==> config.mk <==
export PLATFORM = asap7
export DESIGN_NAME = alu_issue_ctrl
export DESIGN_NICKNAME = d
export VERILOG_FILES = /design/src/rtl/alu_issue_ctrl.sv
export SDC_FILE = /design/constraint.sdc
export NUM_CORES = 1
export LEC_CHECK = 0
export ABC_CLOCK_PERIOD_IN_PS = 2690
export BUFFER_PORTS_ARGS = -buffer_cell BUFx2_ASAP7_75t_R
export CORE_AREA = 0.5 0.5 36.5 36.7
export CORNER = WC
export CTS_CLUSTER_DIAMETER = 10
export DETAILED_ROUTE_END_ITERATION = 8
export DIE_AREA = 0 0 37 37.2
export PLACE_DENSITY = 0.52
export SKIP_CTS_REPAIR_TIMING = 1
export SLEW_MARGIN = 10
export SYNTH_ARGS = -nofsm -noshare
export SYNTH_HDL_FRONTEND = slang
export SYNTH_SLANG_ARGS = --single-unit
export TNS_END_PERCENT = 20
==> constraint.sdc <==
# times in ps, capacitances in fF
create_clock -name clk -period 2690 [get_ports clk]
set_clock_uncertainty 20 [all_clocks]
set_input_delay 269 -clock clk [delete_from_list [all_inputs] [get_ports clk]]
set_output_delay 269 -clock clk [all_outputs]
set_load 10 [all_outputs]
==> src/rtl/alu_issue_ctrl.sv <==
// alu_issue_ctrl
//   Two-requester issue controller in front of a shared combinational ALU.
//   Round-robin arbitration picks one request in IDLE, the operation is held
//   on registered ALU inputs during EXEC (MUL/DIV for MULDIV_CYCLES cycles,
//   everything else for one), and the result is presented on a valid/ready
//   response port in RESP.
//
// Ports
//   clk, rst                     clock, asynchronous active-high reset
//   reqN_valid / reqN_ready      request handshake, port N = 0/1
//   reqN_opcode/_a/_b/_shift     request payload
//   alu_opcode/_input1/_input2/
//   alu_shiftValue               registered drive to the ALU
//   alu_result/_carry/_zero/_sign  ALU outputs, sampled at the end of EXEC
//   rsp_valid / rsp_ready        response handshake
//   rsp_id/_result/_carry/_zero/
//   rsp_sign/_err                registered response payload
//   busy                         controller is not in IDLE
module alu_issue_ctrl #(
  parameter int unsigned WIDTH         = 128,
  parameter int unsigned SHIFT_W       = 5,
  parameter int unsigned MULDIV_CYCLES = 4
) (
  input  logic               clk,
  input  logic               rst,
  input  logic               req0_valid,
  output logic               req0_ready,
  input  logic [3:0]         req0_opcode,
  input  logic [WIDTH-1:0]   req0_a,
  input  logic [WIDTH-1:0]   req0_b,
  input  logic [SHIFT_W-1:0] req0_shift,
  input  logic               req1_valid,
  output logic               req1_ready,
  input  logic [3:0]         req1_opcode,
  input  logic [WIDTH-1:0]   req1_a,
  input  logic [WIDTH-1:0]   req1_b,
  input  logic [SHIFT_W-1:0] req1_shift,
  output logic [3:0]         alu_opcode,
  output logic [WIDTH-1:0]   alu_input1,
  output logic [WIDTH-1:0]   alu_input2,
  output logic [SHIFT_W-1:0] alu_shiftValue,
  input  logic [WIDTH-1:0]   alu_result,
  input  logic               alu_carry,
  input  logic               alu_zero,
  input  logic               alu_sign,
  output logic               rsp_valid,
  input  logic               rsp_ready,
  output logic               rsp_id,
  output logic [WIDTH-1:0]   rsp_result,
  output logic               rsp_carry,
  output logic               rsp_zero,
  output logic               rsp_sign,
  output logic               rsp_err,
  output logic               busy
);

  typedef enum logic [1:0] {
    IDLE = 2'd0,
    EXEC = 2'd1,
    RESP = 2'd2
  } state_t;

  localparam logic [3:0] OP_MUL  = 4'd2;
  localparam logic [3:0] OP_DIV  = 4'd6;
  localparam logic [3:0] HOLD_MD = 4'(MULDIV_CYCLES - 1);

  state_t               state_q;
  logic                 prio_q;
  logic [3:0]           cnt_q;
  logic [3:0]           op_q;
  logic [WIDTH-1:0]     a_q;
  logic [WIDTH-1:0]     b_q;
  logic [SHIFT_W-1:0]   sh_q;
  logic                 id_q;

  logic                 rsp_valid_q;
  logic                 rsp_id_q;
  logic [WIDTH-1:0]     rsp_result_q;
  logic                 rsp_carry_q;
  logic                 rsp_zero_q;
  logic                 rsp_sign_q;
  logic                 rsp_err_q;

  logic                 gnt0;
  logic                 gnt1;
  logic [3:0]           op_d;
  logic [WIDTH-1:0]     a_d;
  logic [WIDTH-1:0]     b_d;
  logic [SHIFT_W-1:0]   sh_d;
  logic [3:0]           cnt_d;

  // Grant is a pure function of state, prio and the two valids. Gating with
  // rst keeps both ports closed while reset is held.
  always_comb begin
    gnt0 = 1'b0;
    gnt1 = 1'b0;
    if (!rst && state_q == IDLE) begin
      if (req0_valid && (!req1_valid || !prio_q)) begin
        gnt0 = 1'b1;
      end else if (req1_valid) begin
        gnt1 = 1'b1;
      end
    end
  end

  always_comb begin
    op_d  = gnt1 ? req1_opcode : req0_opcode;
    a_d   = gnt1 ? req1_a      : req0_a;
    b_d   = gnt1 ? req1_b      : req0_b;
    sh_d  = gnt1 ? req1_shift  : req0_shift;
    cnt_d = (op_d == OP_MUL || op_d == OP_DIV) ? HOLD_MD : 4'd0;
  end

  always_ff @(posedge clk or posedge rst) begin
    if (rst) begin
      state_q      <= IDLE;
      prio_q       <= 1'b0;
      cnt_q        <= '0;
      op_q         <= '0;
      a_q          <= '0;
      b_q          <= '0;
      sh_q         <= '0;
      id_q         <= 1'b0;
      rsp_valid_q  <= 1'b0;
      rsp_id_q     <= 1'b0;
      rsp_result_q <= '0;
      rsp_carry_q  <= 1'b0;
      rsp_zero_q   <= 1'b0;
      rsp_sign_q   <= 1'b0;
      rsp_err_q    <= 1'b0;
    end else begin
      case (state_q)
        IDLE: begin
          if (gnt0 || gnt1) begin
            op_q    <= op_d;
            a_q     <= a_d;
            b_q     <= b_d;
            sh_q    <= sh_d;
            id_q    <= gnt1;
            prio_q  <= ~gnt1;
            cnt_q   <= cnt_d;
            state_q <= EXEC;
          end
        end
        EXEC: begin
          if (cnt_q != 4'd0) begin
            cnt_q <= cnt_q - 4'd1;
          end else begin
            rsp_valid_q <= 1'b1;
            rsp_id_q    <= id_q;
            // Opcodes 12..15 have no ALU function; report them with a
            // cleared payload so stale ALU outputs never leak out.
            if (op_q >= 4'd12) begin
              rsp_result_q <= '0;
              rsp_carry_q  <= 1'b0;
              rsp_zero_q   <= 1'b0;
              rsp_sign_q   <= 1'b0;
              rsp_err_q    <= 1'b1;
            end else begin
              rsp_result_q <= alu_result;
              rsp_carry_q  <= alu_carry;
              rsp_zero_q   <= alu_zero;
              rsp_sign_q   <= alu_sign;
              rsp_err_q    <= 1'b0;
            end
            state_q <= RESP;
          end
        end
        RESP: begin
          if (rsp_ready) begin
            rsp_valid_q <= 1'b0;
            state_q     <= IDLE;
          end
        end
        default: begin
          state_q <= IDLE;
        end
      endcase
    end
  end

  assign req0_ready     = gnt0;
  assign req1_ready     = gnt1;
  assign alu_opcode     = op_q;
  assign alu_input1     = a_q;
  assign alu_input2     = b_q;
  assign alu_shiftValue = sh_q;
  assign rsp_valid      = rsp_valid_q;
  assign rsp_id         = rsp_id_q;
  assign rsp_result     = rsp_result_q;
  assign rsp_carry      = rsp_carry_q;
  assign rsp_zero       = rsp_zero_q;
  assign rsp_sign       = rsp_sign_q;
  assign rsp_err        = rsp_err_q;
  assign busy           = (state_q != IDLE);

endmodule

# Word level (Yosys, flattened, before mapping)
# Index checks and enable logic that the tools add are counted.
# word_totals
word_cells	70
out_inout_bits	402
in_bits	666
reg_bits	407
# op_classes
bitwise_logic	2
eq_ne	8
muxes	25
magnitude_cmp	1
add_sub_neg	1
n_reduce_logical	18
# ops
op	n
128-bit 2-to-1 mux	3
4-bit 2-to-1 mux	3
1-bit 2-to-1 mux	11
3-bit AND reduction	3
2-bit 2-to-1 mux	4
4-bit one-hot mux with 2 select lines	1
2-bit inequality test, second input constant	3
2-bit one-hot mux with 3 select lines	1
2-bit nonzero test	3
5-bit 2-to-1 mux	1
4-bit by 2-bit == test with 1-bit output, second input constant	1
4-bit by 3-bit == test with 1-bit output, second input constant	1
4-bit greater-or-equal comparator, second input constant	1
2-bit AND reduction	2
4-bit nonzero test	1
4-bit by 1-bit subtractor with 4-bit output, second input constant	1
1-bit zero test	3
1-bit logical OR	3
2-bit by 1-bit == test with 1-bit output, second input constant	1
2-bit == test, second input constant	1
1-bit logical AND	2
2-bit zero test	1
2-bit by 1-bit inequality test with 1-bit output, second input constant	1
1-bit inverter	2
1-bit one-hot mux with 2 select lines	1

# Logic depth before layout (Yosys ltp)
# Gate-level depths: netlist of the first run.
# logic_depth
depth_word	11
depth_mapped	7

# Worst setup path before layout of the first run
# OpenSTA, ideal clock, no wires.
# synth_timing
path_kind	input -> output
startpoint	input req0_valid
endpoint	output req1_ready
t_arrival_ps	472.4
required_ps	2401.0
slack_ps	1928.6
stages	5
cell_sequence	AND2x2 OR4x2 INVx4 BUFx12f BUFx12f
# synth_between
elab_chain_len	3
# synth_rtl
item	line	rtl
from (decl)	26	input logic req0_valid,
1-bit logical AND	98	if (req0_valid && (!req1_valid || !prio_q)) begin
1-bit 2-to-1 mux	98	
1-bit 2-to-1 mux	97	if (!rst && state_q == IDLE) begin
to (decl)	33	output logic req1_ready,
# No other way between the ends.

# Worst setup path in the final report of the first run
# layout_timing
startpoint	input req1_valid
endpoint	output req0_ready
# layout_between
elab_chain_len	5
# layout_rtl
item	line	rtl
from (decl)	32	input logic req1_valid,
1-bit zero test	98	
1-bit logical OR	98	
1-bit logical AND	98	
1-bit 2-to-1 mux	98	
1-bit 2-to-1 mux	97	
to (decl)	27	output logic req0_ready,
# No other way between the ends.

==> flow_summary.ini, run 1 <==
[outcome]
status = finished, final reports clean

[detailed_routing]
wire_per_inst_microns = 2.920
ant_nets = 0
dr.pass1.iters = 6
vias = 23900
first_iter_violations = 670
drc_errors = 0
via_per_inst = 7.007
wirelength_microns = 9958

[timing]
worst_pin_slew_ps = 312.6
relSlewSlack_pct = 2.305
tns_ps = 0
report.final.slew_viol_count = 0
finalHoldViolCount = 0
finalCriticalPeriod_ps = 931.9
setup_viol = 0
rsz0062_at_grt = false
post-route-period-util_pct = 34.64
max_freq_mhz = 1073

[worst_setup_path]
r2r-start = state_q[1]$_DFFE_PP0P_
path_class = primary input to primary output
worstRegToRegCells = 7
critPathArrivalTime_ps = 643
r2r_end = alu_input2[77]$_DFFE_PP0P_
worstSetupEndpointType = primary output
rrSetupSlack_ps = 1799
worst_setup_path_start_kind = primary input
crit_fanout = 46
crit_required_ps = 2401

[global_route]
grt_max_degree = 120
grt_usage_pct = 8.184
grt_pass1_vias = 21170
grt_pass1_wl_microns = 13720
grt_overflow = 0

[logic_synthesis]
synth_cell_type_count = 31
syn_area_sq_um = 267.6
ys_seq_elements = 407
syn_inst = 1669
ys_seq_area_share_pct = 57.65
async_flop_share_pct = 100.0
avgSynthCellArea_sq_um = 0.1604
ys.warnings.count = 1
synth_flop_cell = DFFASRHQNx1

[final_layout]
syn_to_final_growth_pct = 39.61
layout-drive-gt1-share_pct = 47.19
fillers = 5997
antenna_cells = 0
regArea_sq_um = 154.3
nNetsFinal = 3721
multi_input_area_sq_um = 79.74

[power]
p_leak_uw = 3.473
vdd_ir_drop_max_v = 0.0006162
powerDensity_nw_per_um2 = 2452
p_total_uw = 916.4

[clocking]
clkSlewWorstSetupHoldPaths_ps = 23
clk_path_buf_depth = 3
clock_latency_ps = 153
cts-root-buf = BUFx8
tritoncts = done
cts_buffers = 29
htreeDepth = 1
clock_sinks = 407

[hold_path]
min_to = rsp_valid$_DFFE_PP0P_
hold_path_class = flop to flop
min_path_cells = 1
worstHoldStart = rsp_valid$_DFFE_PP0P_

[die]
die-area_sq_um = 1376
start_util_pct = 20.76
ios = 1068
die_h_microns = 37.20
num_rows = 133
fp.dieW_microns = 37
placeableCoreArea_sq_um = 1290

[run]
maxCapViolCount = 0

[placement]
gp_congestion = 0.6051
numPortBuffers = 1067
hpwl_microns = 7620
==> final cells by class <==
class	instances	area share, %
Clock buffer	38	2.708
Clock inverter	15	0.6516
Inverter	416	4.912
Multi-Input combinational cell	700	21.34
Sequential cell	407	41.29
Tap cell	333	2.599
Tie cell	407	4.764
Timing Repair Buffer	1094	21.74
==> Yosys cell counts (6+ instances only) <==
| cell type | n | share of area [%] |
|---|---|---|
| INVx1 | 414 | 6.8 |
| DFFASRHQNx1 | 407 | 58 |
| AO32x1 | 262 | 11 |
| AO21x2 | 209 | 8.0 |
| BUFx2 | 111 | 3.0 |
| AO22x2 | 80 | 4.4 |
| AO21x1 | 56 | 1.8 |
| AO22x1 | 51 | 2.5 |
| BUFx12f | 24 | 2.4 |
| BUFx3 | 9 | 0.29 |
| AOI21x1 | 6 | 0.26 |
==> metrics by stage <==
stage / worst slack (ps) / area, sq um / instances / util [%] / hold slack, ps
floorplan: 406.6 / 285.4 / 2075 / - / 59.99
global placement: 1691 / 360.2 / 3354 / 27.93 / 64.33
detailed placement: 1689 / 360.2 / 3354 / 27.93 / 65.15
CTS: 1762 / 372.7 / 3407 / 28.90 / 65.01
global route: 1751 / 373.7 / 3410 / 28.98 / 67.16
finish: 1758 / 373.7 / 3410 / 28.98 / 65.76
==> routing by layer <==
metal / track usage [%] / wire length, microns / part of all wire [%] / up-vias
M1: - / - / - / 8192
M2: 18.23 / 3519 / 35 / 12810
M3: 14.00 / 4050 / 41 / 2248
M4: 5.455 / 1710 / 17 / 636
M5: 3.210 / 676 / 6.8 / 8
M6: 0 / 2 / 0.020 / 0
M7: 0 / 0 / 0 / -
==> worst max path at each step <==
stage	startpoint	end	slack, ps
2_1_floorplan	rst	alu_input1[0]$_DFFE_PP0P_	407
3_3_place_gp	rst	alu_input2[77]$_DFFE_PP0P_	1691
3_5_place_dp	rst	alu_input2[77]$_DFFE_PP0P_	1689
4_1_cts	req1_valid	req0_ready	1762
5_1_grt	req1_valid	req0_ready	1751
6_report	req1_valid	req0_ready	1758
==> state kept, by name, indices dropped and copies added (netlist names), 2 cells and up <==
register,count
alu_input1,128
alu_input2,128
rsp_result,128
alu_shiftValue,5
alu_opcode,4
cnt_q,4
state_q,2
==> critical path, stage by stage <==
cell and delay [ps]:
BUFx2 32, INVx1 24, OA21x2 127, NAND2x1 72, INVx2 42, BUFx2 69
==> placed cells by master, fill, tap and decap left out, types with 5 or more instances in the layout <==
master,Yosys,final
BUFx2,111,1073
INVx1,414,413
DFFASRHQNx1,407,407
TIEHIx1,1,407
AO32x1,262,262
AO21x2,209,209
AO22x2,80,80
AO21x1,56,56
AO22x1,51,51
BUFx16f,0,29
BUFx5,0,12
BUFx3,9,9
AOI21x1,6,6
BUFx8,0,5
INVx3,0,5
==> power breakdown <==
group,switching [uW],leakage [uW],internal (uW),total [uW]
clock,56.0,0.246,65.3,122
combinational,384,2.31,159,545
sequential,19.6,0.921,229,250
total,459,3.47,454,916
==> logic make-up (layout without fill, tap and decap cells) <==
family                    count (synthesis)  count (layout)  synth area share [%]
xor gates and xnor gates                  1               1               0.05992
DFF                                     407             407                 57.65
AOI/OAI and AO/OA                       676             676                 28.89
buffers and inverters                   561            1563                 12.55
other                                     1             407               0.01634
and+or+nand+nor                          23              23                0.8389
(Power assumes the default switching activity.)
==> run 2, diff against run 1 <==
--- a/config.mk
+++ b/config.mk
@@ -5,7 +5,7 @@
 export SDC_FILE = /design/constraint.sdc
 export NUM_CORES = 1
 export LEC_CHECK = 0
-export ABC_CLOCK_PERIOD_IN_PS = 2690
+export ABC_CLOCK_PERIOD_IN_PS = 910
 export BUFFER_PORTS_ARGS = -buffer_cell BUFx2_ASAP7_75t_R
 export CORE_AREA = 0.5 0.5 36.5 36.7
 export CORNER = WC
==> constraint.sdc (replaced) <==
# times in ps, capacitances in fF
create_clock -name clk -period 910 [get_ports clk]
set_clock_uncertainty 20 [all_clocks]
set_input_delay 91 -clock clk [delete_from_list [all_inputs] [get_ports clk]]
set_output_delay 91 -clock clk [all_outputs]
set_load 10 [all_outputs]
==> run 2 against run 1 <==
Net effect:
- the run now ends with negative hold slack unresolved
- flip-flop and latch count is the same
- core utilization rose by 3.9 points
- sequential share of layout area is 4.9 points lower
- hold slack got worse by 89 ps
- combinational power grew to 3.2 times the previous value
- largest power group unchanged
- non-clock buffer count increased by 694
- clock power rose to 3.0 times the previous value
- total power grew to 3.1 times the previous value
- final area increased by 14%
==> flow_summary.ini, run 2 (synthesis gave the netlist of run 1 again) <==
[detailed_routing]
wire_per_inst_microns = 2.572
drc_errors = 0
wirelength_microns = 10550
ant_nets = 0
m3_length_microns = 4490
wl_m2_microns = 3574
wl_m4_microns = 1810
via_per_inst = 6.580
first_iter_violations = 678
vias = 26990
dr.pass1.iters = 4

[final_layout]
antenna_cells = 0
final_cell_mix = BUFx2, INVx1, DFFASRHQNx1, TIEHIx1, AO32x1
fin_area_sq_um = 424.3
final_common_cell = BUFx2
syn_to_final_growth_pct = 58.53
nNetsFinal = 4414
layout-drive-gt1-share_pct = 56.87
final_util_pct = 32.90

[power]
p_leak_uw = 4.249
p_int_uw = 1467
combPwrFrac_pct = 61.7
switchingPower_uw = 1397
clockPowerShare_pct = 12.6
vdd_ir_drop_max_v = 0.001667
p_sw_share_pct = 48.71
powerDensity_nw_per_um2 = 6760
seq_power_share_pct = 25.7

[die]
num_rows = 133
start_util_pct = 20.76
placeableCoreArea_sq_um = 1290
ios = 1068
die_h_microns = 37.20
die-area_sq_um = 1376
fp.dieW_microns = 37

[timing]
post-route-period-util_pct = 77.01
setup_viol = 0
max_freq_mhz = 1427
relSlewSlack_pct = 6.293
report.final.slew_viol_count = 0
worst_pin_slew_ps = 299.9
setup_ws_ps = 209.2
finalHoldViolCount = 191
tns_ps = 0
rsz0062_at_grt = false
finalCriticalPeriod_ps = 700.8
hold_ws_ps = -23.30

[clocking]
clock_sinks = 407
cts_buffers = 28
tritoncts = done
cts-root-buf = BUFx8
clkSlewWorstSetupHoldPaths_ps = 23
clock_latency_ps = 150
clk_path_buf_depth = 3
htreeDepth = 1

[worst_setup_path]
worstSetupEndpointType = flop
r2r-start = prio_q$_DFFE_PP0P_
crit_start = prio_q$_DFFE_PP0P_
rrSetupSlack_ps = 209
critPathArrivalTime_ps = 790
worstRegToRegCells = 8
endpoint = alu_input2[111]$_DFFE_PP0P_
crit_required_ps = 1000
crit_fanout = 97
path_class = flop to flop
worst_setup_path_start_kind = flop
r2r_end = alu_input2[111]$_DFFE_PP0P_

[placement]
placed_cell_area_sq_um = 361.2
gp_congestion = 0.5916
hpwl_microns = 7703
dp_slack_ps = 292.6
numPortBuffers = 1067

[global_route]
grt_pass1_wl_microns = 13940
grt_max_degree = 120
grt_usage_pct = 8.354
grt_overflow = 0
grt_pass1_vias = 21290

[outcome]
violations = negative hold slack
status = finished with violations

[hold_path]
min_path_cells = 3
hold_path_class = primary input to flop
worstHoldStart = req1_a[54]

[run]
maxCapViolCount = 0
run 2: cell count changes in the layout (fill, tap and decap cells not counted), moves of 2 or more:
cell | previous run | this run
BUFx3 | 9 | 3
BUFx8 | 5 | 8
BUFx5 | 12 | 6
BUFx2 | 1073 | 1772
INVx3 | 5 | 2
BUFx6f | 1 | 9
INVx8 | 3 | 1
BUFx16f | 29 | 27
run 2: worst min-delay path by stage:
stage / to / slack [ps]
after floorplan: rsp_valid$_DFFE_PP0P_ / 60
after global routing: alu_input1[27]$_DFFE_PP0P_ / -35
after CTS: rsp_result[15]$_DFFE_PP0P_ / -74
final: alu_input1[54]$_DFFE_PP0P_ / -23
after global placement: rsp_err$_DFFE_PP0P_ / 67
after detailed placement: rsp_err$_DFFE_PP0P_ / 67
run 2: power by group through the flow:
stage	logic (uW)	registers, uW	clock network [uW]
floorplan	1280	741	0
CTS	1610	738	370
global placement	1610	744	0
detailed placement	1600	745	0
finish	1770	738	362
global route	1820	746	382
run 2: through the flow:
step	power (uW)	std cells
3_5_place_dp	2349	3364
2_1_floorplan	2026	2075
5_1_grt	2952	4101
4_1_cts	2715	3414
3_3_place_gp	2349	3364
6_report	2868	4101
run 2: worst max-delay path, cell delays in order, from the launching register on:
cell	delay, ps
DFFASRHQNx1	103
AND2x2	44
OR4x2	94
INVx8	61
BUFx6f	100
AO32x1	75
BUFx2	29
AO21x2	21
BUFx2	28
run 2: per-layer routing:
layer	part of all wire (%)	global-route usage [%]	vias to the layer above
M2	34	18.49	14280
M5	6.3	3.388	2
M7	0	0	-
M3	43	14.40	2466
M4	17	5.433	659
M6	0.028	0	0
M1	-	-	9576
run 2: layout make-up:
cell class,count,area (sq um)
multi-input cells,700,79.74
clock buffers,40,10.57
repair buffers,1788,131.6
inverters,416,18.46
clock inverters,10,2.172
tie cells,407,17.80
fillers,6112,865.2
well taps,333,9.710
flip-flops and latches,407,154.3
==> run 3, diff against run 2 <==
--- a/config.mk
+++ b/config.mk
@@ -5,14 +5,15 @@
 export SDC_FILE = /design/constraint.sdc
 export NUM_CORES = 1
 export LEC_CHECK = 0
-export ABC_CLOCK_PERIOD_IN_PS = 910
+export ABC_AREA = 1
+export ABC_CLOCK_PERIOD_IN_PS = 730
 export BUFFER_PORTS_ARGS = -buffer_cell BUFx2_ASAP7_75t_R
-export CORE_AREA = 0.5 0.5 36.5 36.7
+export CORE_AREA = 0.5 0.5 35.7 35.9
 export CORNER = WC
 export CTS_CLUSTER_DIAMETER = 10
 export DETAILED_ROUTE_END_ITERATION = 8
-export DIE_AREA = 0 0 37 37.2
-export PLACE_DENSITY = 0.52
+export DIE_AREA = 0 0 36.2 36.4
+export PLACE_DENSITY = 0.53
 export SKIP_CTS_REPAIR_TIMING = 1
 export SLEW_MARGIN = 10
 export SYNTH_ARGS = -nofsm -noshare
==> constraint.sdc (replaced) <==
# times in ps, capacitances in fF
create_clock -name clk -period 730 [get_ports clk]
set_clock_uncertainty 20 [all_clocks]
set_input_delay 73 -clock clk [delete_from_list [all_inputs] [get_ports clk]]
set_output_delay 73 -clock clk [all_outputs]
set_load 10 [all_outputs]
==> run 3 against run 2 <==
Net effect:
- the run still ends with negative hold slack unresolved
- highest routed layer is now M7
- critical endpoint is now req1_ready
- worst setup slack got worse by 160 ps
- non-clock buffer count increased by 30
- critical path type is now flop to primary output
- routed wire length decreased by 2.1%
- clock-buffer cell count increased by 2
- die area decreased by 4.3%
- clock power increased by 30%
- global-route usage increased by 0.23 points
- flip-flop and latch count unchanged
- via count decreased by 2.0%
==> flow_summary.ini, run 3 <==
[outcome]
status = finished with violations
violations = negative hold slack

[timing]
setup_ws_ps = 47.23
setup_viol = 0
finalHoldViolCount = 191
max_freq_mhz = 1465
post-route-period-util_pct = 93.53
report.final.slew_viol_count = 0
tns_ps = 0
relSlewSlack_pct = 22.21
hold_ws_ps = -48.83
rsz0062_at_grt = false
worst_pin_slew_ps = 248.9
finalCriticalPeriod_ps = 682.8

[logic_synthesis]
synth_common_cells = DFFASRHQNx1, INVx1, AO21x1
synth_top_area_share_pct = 56.79
ys.warnings.count = 1
synth_area_leaders = DFFASRHQNx1, AO22x1, AO21x1
ys_seq_area_share_pct = 56.79
synth_top_cell_by_area = DFFASRHQNx1
async_flop_share_pct = 100.0
syn_area_sq_um = 271.7
avgSynthCellArea_sq_um = 0.1530
synth_flop_cell = DFFASRHQNx1
syn_inst = 1776
synth_cell_type_count = 27
ys_seq_elements = 407

[die]
die-area_sq_um = 1318
placeableCoreArea_sq_um = 1234
ios = 1068
fp.dieW_microns = 36.20
num_rows = 130
die_h_microns = 36.40
start_util_pct = 22.02

[detailed_routing]
drc_errors = 0
first_iter_violations = 455
ant_nets = 0
vias = 26450
wire_per_inst_microns = 2.422
via_per_inst = 6.208
dr.pass1.iters = 4
wirelength_microns = 10320

[worst_setup_path]
crit_required_ps = 637
r2r-start = state_q[1]$_DFFE_PP0P_
slowest_stage = DFFASRHQNx1
path_cells = NAND3x2 > NOR2x1 > BUFx3 > BUFx6f > BUFx2
crit_start = state_q[0]$_DFFE_PP0P_
worst_setup_path_start_kind = flop
worstSetupEndpointType = primary output
cp_num_buf_inv = 3
critPathArrivalTime_ps = 590
crit_family = buffers and inverters
crit_fanout = 69
path_class = flop to primary output
slowest_delay_ps = 138

[run]
maxCapViolCount = 0

[clocking]
cts_buffers = 30
clk_path_buf_depth = 3
clkSlewWorstSetupHoldPaths_ps = 27
tritoncts = done
clock_latency_ps = 157
cts-root-buf = BUFx8
htreeDepth = 1
clock_sinks = 407

[final_layout]
syn_to_final_growth_pct = 61.09
instances_no_fill = 4261
nNetsFinal = 4581
final_cell_mix = BUFx2, INVx1, DFFASRHQNx1, TIEHIx1, AO21x1
fin_area_sq_um = 437.6
antenna_cells = 0
layout-drive-gt1-share_pct = 52.17
final_common_cell = BUFx2

[global_route]
grt_pass1_vias = 21190
grt_usage_pct = 8.587
grt_max_degree = 104
grt_overflow = 0
grt_pass1_wl_microns = 13630

[placement]
dp_slack_ps = 142.3
hpwl_microns = 7899
placed_cell_area_sq_um = 371.1
dp_cells = 3495
gp_congestion = 0.6298
numPortBuffers = 1067

[power]
powerDensity_nw_per_um2 = 8325
vdd_ir_drop_max_v = 0.002525
p_leak_uw = 4.464

[hold_path]
hold_path_class = primary input to flop
worstHoldStart = req0_b[124]
-- run 3: changes by cell type in the layout (fill, tap and decap cells not counted), moves of 5 or more --
cell,delta
AO21x1,+306
AO32x1,-262
AO22x1,+211
AO21x2,-169
AND2x2,+87
AO22x2,-80
AND2x4,+40
BUFx2,+23
NOR2x1,+8
INVx1,-6
BUFx3,+5
-- run 3: final cells by class --
type,instances,area (sq um)
Fill cell,6113,796.3
Tap cell,326,9.506
Timing Repair Buffer,1818,134.2
Tie cell,407,17.80
Sequential cell,407,154.3
Clock buffer,42,10.77
Multi-Input combinational cell,841,89.19
Inverter,410,18.55
Clock inverter,10,3.353
-- run 3: worst paths after layout --
check | end | slack, ps | cells past startpoint
worst min register to register | rsp_valid$_DFFE_PP0P_ | 65 | 1
worst min-delay path | alu_input2[124]$_DFFE_PP0P_ | -49 | 3
max in group asynchronous | alu_input2[78]$_DFFE_PP0P_ | 231 | 9
min in group asynchronous | alu_input2[81]$_DFFE_PP0P_ | 34 | 6
worst max register to register | rsp_result[88]$_DFFE_PP0P_ | 113 | 7
worst max-delay path | req1_ready | 47 | 5
-- run 3: per-layer routing --
metal | vias to the layer above | share of wire (%) | track usage (%) | wire (microns)
M4 | 641 | 16 | 6.096 | 1649
M6 | 2 | 0.0097 | 0 | 1
M2 | 13980 | 34 | 18.28 | 3529
M7 | - | 0.039 | 0 | 4
M5 | 6 | 7.5 | 3.832 | 770
M1 | 9639 | - | - | -
M3 | 2188 | 42 | 14.69 | 4366
-- run 3: cell families after synthesis --
group	share of synthesized area [%]
AO/OA/AOI/OAI	26.52
buffers and inverters	10.36
flip-flops	56.79
AND/OR/NAND/NOR	6.252
XOR/XNOR	0.05904
other	0.01610
-- run 3: worst reg2reg max path: stages, from the launching register on --
cell and delay [ps]:
DFFASRHQNx1 120, INVx1 54, NOR2x2 42, NAND2x2 80
BUFx6f 90, AND2x2 122, AO21x1 26, BUFx2 28
-- run 3: metrics by stage --
| stage | utilization, % | power, uW |
|---|---|---|
| global placement | 30.07 | 2966 |
| floorplan | - | 2552 |
| detailed placement | 30.07 | 2971 |
| CTS | 31.22 | 3445 |
| global route | 35.47 | 3754 |
| finish | 35.47 | 3643 |
-- run 3: power breakdown --
group	switching, uW	internal [uW]	total, uW
logic	1470	777	2250
clock network	215	256	471
registers	72.7	849	923
total	1760	1880	3640
